[src/rtl/inst_fetch.sv]
// Instruction fetch stage: a two-state (IDLE/RUN) sequencer that walks a
// byte-addressed instruction memory four bytes at a time and registers the
// returned word together with its address for the decode stage.
//
// Ports
//   clk          rising-edge system clock
//   rst          synchronous, active-low reset
//   stall        downstream hold request (freezes pc and the fetch outputs)
//   branch_en    redirect request; takes priority over stall
//   branch_addr  redirect target byte address (low two bits are ignored)
//   rom_ce       instruction-memory chip enable (registered)
//   rom_addr     instruction-memory byte address (the internal pc)
//   rom_data     instruction word, returned combinationally by the memory
//   if_pc        address of the instruction on if_inst
//   if_inst      fetched instruction
//   if_valid     if_inst/if_pc carry a real instruction
module inst_fetch #(
    parameter int unsigned ADDR_W   = 10,
    parameter int unsigned INST_W   = 32,
    parameter int unsigned RESET_PC = 0
) (
    input  logic              clk,
    input  logic              rst,
    input  logic              stall,
    input  logic              branch_en,
    input  logic [ADDR_W-1:0] branch_addr,
    output logic              rom_ce,
    output logic [ADDR_W-1:0] rom_addr,
    input  logic [INST_W-1:0] rom_data,
    output logic [ADDR_W-1:0] if_pc,
    output logic [INST_W-1:0] if_inst,
    output logic              if_valid
);

    typedef enum logic {
        IDLE = 1'b0,
        RUN  = 1'b1
    } state_t;

    localparam logic [ADDR_W-1:0] PC_INIT  = ADDR_W'(RESET_PC);
    localparam logic [ADDR_W-1:0] PC_STEP  = ADDR_W'(4);
    localparam logic [ADDR_W-1:0] WORD_MSK = ~ADDR_W'(3);

    state_t            state;
    logic [ADDR_W-1:0] pc;

    // The memory always sees the live pc.
    assign rom_addr = pc;

    // Sequencer, pc and fetch output registers. Capture happens only in RUN,
    // where rom_ce is already 1, so an undriven memory bus is never sampled.
    always_ff @(posedge clk) begin
        if (!rst) begin
            state    <= IDLE;
            pc       <= PC_INIT;
            rom_ce   <= 1'b0;
            if_pc    <= '0;
            if_inst  <= '0;
            if_valid <= 1'b0;
        end else begin
            case (state)
                IDLE: begin
                    state  <= RUN;
                    rom_ce <= 1'b1;
                end
                RUN: begin
                    rom_ce <= 1'b1;
                    if (branch_en) begin
                        // Redirect inserts one bubble; target is word-aligned.
                        pc       <= branch_addr & WORD_MSK;
                        if_pc    <= '0;
                        if_inst  <= '0;
                        if_valid <= 1'b0;
                    end else if (!stall) begin
                        // pc + 4 wraps naturally at 2^ADDR_W.
                        pc       <= pc + PC_STEP;
                        if_pc    <= pc;
                        if_inst  <= rom_data;
                        if_valid <= 1'b1;
                    end
                end
                default: begin
                    state <= IDLE;
                end
            endcase
        end
    end

endmodule
[config.mk]
export PLATFORM = asap7
export DESIGN_NAME = inst_fetch
export DESIGN_NICKNAME = d
export VERILOG_FILES = /design/src/rtl/inst_fetch.sv
export SDC_FILE = /design/constraint.sdc
export NUM_CORES = 1
export LEC_CHECK = 0
export ABC_AREA = 1
export BUFFER_PORTS_ARGS = -buffer_cell BUFx2_ASAP7_75t_R
export CORE_MARGIN = 2.5
export CORE_UTILIZATION = 43
export CORNER = BC
export DETAILED_ROUTE_END_ITERATION = 7
export PLACE_DENSITY = 0.78
export SLEW_MARGIN = 10
export SYNTH_ARGS = -nofsm -noshare
export SYNTH_HDL_FRONTEND = slang
export SYNTH_SLANG_ARGS = --single-unit
[constraint.sdc]
# times in ps, capacitances in fF
create_clock -name clk -period 170 [get_ports clk]
set_input_delay 0 -clock clk [delete_from_list [all_inputs] [get_ports clk]]
set_output_delay 0 -clock clk [all_outputs]
set_load 1 [all_outputs]
# [After elaboration in Yosys (flattened, before gate mapping)]
# Cells that the tools add are included.
[word_totals] regBits=54 inputBits=46 out_inout_bits=54 word_cells=17
[op_classes] n_addsub=1 eq_ne=1 muxes=9 n_reduce_logical=1
[ops] cell="32-bit two-way mux" count=2
[ops] cell="10-bit two-way mux" count=4
[ops] cell="10-bit by 3-bit adder with 10-bit output (second input constant)" count=1
[ops] cell="1-bit two-way mux" count=3
[ops] cell="2-bit by 1-bit inequality test with 1-bit output (second input constant)" count=1
[ops] cell="2-bit AND reduction" count=1

# [Longest topological paths before layout]
[depth] word_depth=3 mapped_depth=7 mapped_depth_nobuf=6

# [Worst setup path before layout]
# OpenSTA, ideal clock, no wires.
[synth_timing] path_kind="register to register" from="register pc[2] (netlist: rom_addr[2])" to="register pc[8] (netlist: rom_addr[8])" setup_time_ps=15.0 arrival_ps=127.8 required_time_ps=155.0 slack_ps=27.3 path_stages_with_launch=6 n_path_buf=0 period_less_slack_ps=142.7 cell_sequence="DFFHQNx1 NOR2x1 NAND2x1 OR2x2 AOI21x1 OAI21x1"
[synth_between] elab_chain_len=3
[synth_lines] element="start: declaration" line="45" rtl="logic [ADDR_W-1:0] pc;"
[synth_lines] element="start signal: assignment" line="70" rtl="pc <= branch_addr & WORD_MSK;"
[synth_lines] element="start signal: assignment" line="76" rtl="pc <= pc + PC_STEP;"
[synth_lines] element="10-bit by 3-bit adder with 10-bit output" line="76"
[synth_lines] element="10-bit two-way mux" line="74" rtl="end else if (!stall) begin"
[synth_lines] element="10-bit two-way mux" line="68" rtl="if (branch_en) begin"
# Every way passes these cells. The select of a mux whose other input is x is not followed.
# A chain may end at the register's enable or synchronous reset.

# [Final worst setup path]
[layout_timing] from="register state" to="register if_inst[29]"
[layout_between] elab_chain_len=1
[layout_lines] element="start: declaration" line="44" rtl="state_t state;"
[layout_lines] element="start signal: assignment" line="54" rtl="state <= IDLE;"
[layout_lines] element="start signal: assignment" line="63" rtl="state <= RUN;"
[layout_lines] element="start signal: assignment" line="83" rtl="state <= IDLE;"
[layout_lines] element="2-bit AND reduction (no source line)"
[layout_lines] element="end signal: assignment" line="78" rtl="if_inst <= rom_data;"
[layout_lines] element="end: declaration" line="31" rtl="output logic [INST_W-1:0] if_inst,"
# Every way passes these cells.

==> results.txt <==
CTS HTree Levels - 2
Final #Nets - 486
Die X-Extent - 13.5 um
Final period util - 96.9%
Crit Path Class - reg -> reg
area of the placeable core - 67.8 sq um
final critical delay including setup and external delays - 165 ps
worst reg2reg path startpoint - state
synthesis-to-finish area growth - 59.3%
total leakage power - 29.5 nW
maximum resistive drop on vdd - 7.47 mV
library cell occupying the most area in the post-synthesis netlist - DFFHQNx1_ASAP7_75t_R
kind of cell adding the most delay to the critical path - compound AO/OA/AOI/OAI gates
share of power burned in combinational logic - 19.9%
number of buffers added by the clock tree synthesis step - 5
final-report max-slew violation count - 0
Distinct cells, synth - 26
achievable frequency - 6070 MHz
effective utilization at floorplan - 45.4%
final weighted congestion of routability-driven global placement - 0.518
chip height - 13.5 um
number of clock sinks - 51
worst hold slack - 2.96 ps
status - finished clean
maximum root-to-sink buffer count - 2
kind of launch point of the worst setup path - register
total standard cell area after synthesis - 30.8 sq um
worst min-delay path startpoint - rom_data[27]
clock tree from TritonCTS - built
endpoint arrival time on the critical path - 199 ps
MaxCap Viol Count - 0
die footprint - 181 sq um
worst setup skew after layout - 4.51 ps
R2R Setup Slk - 5 ps
layout cell share with drive strength beyond 1 - 65.5%
n_diodes - 0
Fin. Hold Viols - 0
vias per std cell - 5.59
sequential cell area fraction in the yosys report - 48.3%
unrepaired setup endpoints after global routing - false
critical path, cell by cell - AOI21x1, AND3x4, AO22x2, BUFx2
flip-flop and latch count after synthesis - 51
critical path's slowest cell - DFFHQNx1_ASAP7_75t_R
multi-input logic area - 11.6 sq um
ratio of total power to cell area - 20200 mW/mm^2
wire length per cell after detailed routing - 1.85 um
Storage cell area - 14.9 sq um
number of instances in the synthesized netlist - 215
remaining global-route overflow - 0
filler cell count - 313
half-perimeter wire length after detailed placement - 613 um
TNS Setup - 0 ps
Worst path max stage delay - 45 ps
input/output buffers - 95
overall power of the completed layout - 0.991 mW
final routed DRC violation total - 0
vias in the first global route - 2619
top-level port count - 100
worst hold path depth - 5
Std-Cell Rows - 30
Worst Max-Slew Pin Slew - 72.8 ps
endpoints failing setup - 0
starting DRC count in detailed routing - 66
Hold EP - if_inst[27]
Clock Power Share - 31.4%
Worst Path Max Fanout - 42
CP Capture Type - register
total wire length after detailed routing - 928 um
worst skew pair latency - 42 ps
worst-case headroom to the max-slew limit - 77.3%
proportion of netlist area held by the largest area contributor - 48.3%
cells taking the most area after synthesis - DFFHQNx1_ASAP7_75t_R, AO22x2_ASAP7_75t_R, INVx1_ASAP7_75t_R, BUFx6f_ASAP7_75t_R, OAI21x1_ASAP7_75t_R
Warnings, synthesis - 1
reg2reg end - if_inst[29]
cell at the root of the clock tree - BUFx2_ASAP7_75t_R
reg2reg path depth - 4
CP bufs+invs - 1
Final Util - 72.3%
total number of vias - 2803
number of standard cells in the layout, taps in and fillers out - 501
type of the worst min-delay path - in -> reg
first-pass GRT wire length - 1340 um
clock transition at the registers of the reported paths - 34 ps
fraction of power spent switching nets - 24.0%
Flop pwr share - 48.7%
switching power - 0.238 mW
Internal Dissipation - 0.753 mW
number of placed instances, taps included - 363
required time of the worst setup path - 204 ps
largest net degree at the start of global routing - 43
mean instance size in the synthesized netlist - 0.143 sq um
Pre-antenna DRT Iters - 4
Setup Fix Bufs, Post-CTS - 0
launching element of the worst setup path - state
post-detailed-route count of antenna-violating nets - 0
Tot GR Track Use - 5.80%
how the worst max path moves through the flow:
stage | endpoint | cells past startpoint
4_1_cts | if_inst[28] | 4
6_report | if_inst[29] | 4
3_3_place_gp | if_inst[3] | 3
3_5_place_dp | if_inst[13] | 3
2_1_floorplan | rom_addr[8] | 5
5_1_grt | if_inst[29] | 4
metal layers:
layer | track usage, % | wire length [um] | vias up
M6 | 0 | 0 | 0
M7 | 0 | 0 | -
M4 | 4.55 | 136 | 43
M1 | - | - | 1134
M2 | 11.2 | 333 | 1456
M3 | 10.9 | 404 | 170
M5 | 1.81 | 54 | 0
per-stage QoR:
step	setup WS [ps]	instance area, sq um
floorplan	27.3	30.8
global route	0.0223	49.0
global placement	15.4	38.4
finish	5.24	49.0
CTS	3.76	47.0
detailed placement	14.4	38.4
cell usage in the layout, fill, tap and decap left out, types with 2 or more instances in the layout:
master	Yosys	layout
AND2x2_ASAP7_75t_R	3	3
AO21x1_ASAP7_75t_R	2	2
AO22x1_ASAP7_75t_R	2	2
AO22x2_ASAP7_75t_R	38	38
AOI21x1_ASAP7_75t_R	7	7
BUFx2_ASAP7_75t_R	4	231
BUFx3_ASAP7_75t_R	1	4
BUFx6f_ASAP7_75t_R	9	2
DFFHQNx1_ASAP7_75t_R	51	51
INVx1_ASAP7_75t_R	54	54
NAND2x1_ASAP7_75t_R	12	12
NAND3x1_ASAP7_75t_R	2	2
NOR2x1_ASAP7_75t_R	4	4
OA21x2_ASAP7_75t_R	2	2
OAI21x1_ASAP7_75t_R	11	11
OAI22x1_ASAP7_75t_R	2	2
OR2x2_ASAP7_75t_R	2	2
TIELOx1_ASAP7_75t_R	1	2
worst reg2reg max path: stages (launching register included):
cell and delay (ps):
DFFHQNx1_ASAP7_75t_R 45, AOI21x1_ASAP7_75t_R 27, AND3x4_ASAP7_75t_R 44, AO22x2_ASAP7_75t_R 28, BUFx2_ASAP7_75t_R 13
registers in the layout, summed over array words and instances (netlist names):
signal    count
if_valid      1
if_pc         9
state         1
rom_addr      8
if_inst      32
power by group through the flow:
stage	registers [mW]	logic, mW	clock network (mW)
2_1_floorplan	0.499	0.0840	0
3_3_place_gp	0.499	0.128	0
3_5_place_dp	0.499	0.129	0
4_1_cts	0.482	0.180	0.316
5_1_grt	0.484	0.207	0.326
6_report	0.482	0.197	0.311
timing repair:
action	4_1_cts	5_1_grt
endpoints found under the setup margin	0	5
hold endpoints to repair	41	28
hold buffers	102	28
resized for setup	0	0
synthesized netlist by cell type:
cell type,number
INVx1_ASAP7_75t_R,54
DFFHQNx1_ASAP7_75t_R,51
AO22x2_ASAP7_75t_R,38
NAND2x1_ASAP7_75t_R,12
OAI21x1_ASAP7_75t_R,11
BUFx6f_ASAP7_75t_R,9
AOI21x1_ASAP7_75t_R,7
BUFx2_ASAP7_75t_R,4
NOR2x1_ASAP7_75t_R,4
AND2x2_ASAP7_75t_R,3
AO21x1_ASAP7_75t_R,2
AO22x1_ASAP7_75t_R,2
NAND3x1_ASAP7_75t_R,2
OA21x2_ASAP7_75t_R,2
OAI22x1_ASAP7_75t_R,2
OR2x2_ASAP7_75t_R,2
AND3x1_ASAP7_75t_R,1
AND3x4_ASAP7_75t_R,1
AOI22x1_ASAP7_75t_R,1
BUFx3_ASAP7_75t_R,1
INVx2_ASAP7_75t_R,1
INVx5_ASAP7_75t_R,1
NOR2x2_ASAP7_75t_R,1
NOR3x1_ASAP7_75t_R,1
TIELOx1_ASAP7_75t_R,1
XOR2x2_ASAP7_75t_R,1
logic make-up (layout without fill, tap and decap cells):
logic type | count (synthesis) | after routing | share of synthesized area [%]
AO/OA/AOI/OAI | 65 | 65 | 28.3
buffers and inverters | 70 | 295 | 13.7
XOR/XNOR | 1 | 1 | 0.521
flip-flops | 51 | 51 | 48.3
other | 1 | 2 | 0.142
AND/OR/NAND/NOR | 27 | 27 | 8.96
layout make-up:
class                           count  share of cell area (%)
Sequential cell                    51                    30.3
Tie cell                            2                   0.178
Tap cell                           60                    3.57
Multi-Input combinational cell     93                    23.7
Inverter                           56                    5.15
Clock buffer                        8                    2.26
Timing Repair Buffer              231                    34.8
(Power assumes the default switching activity.)
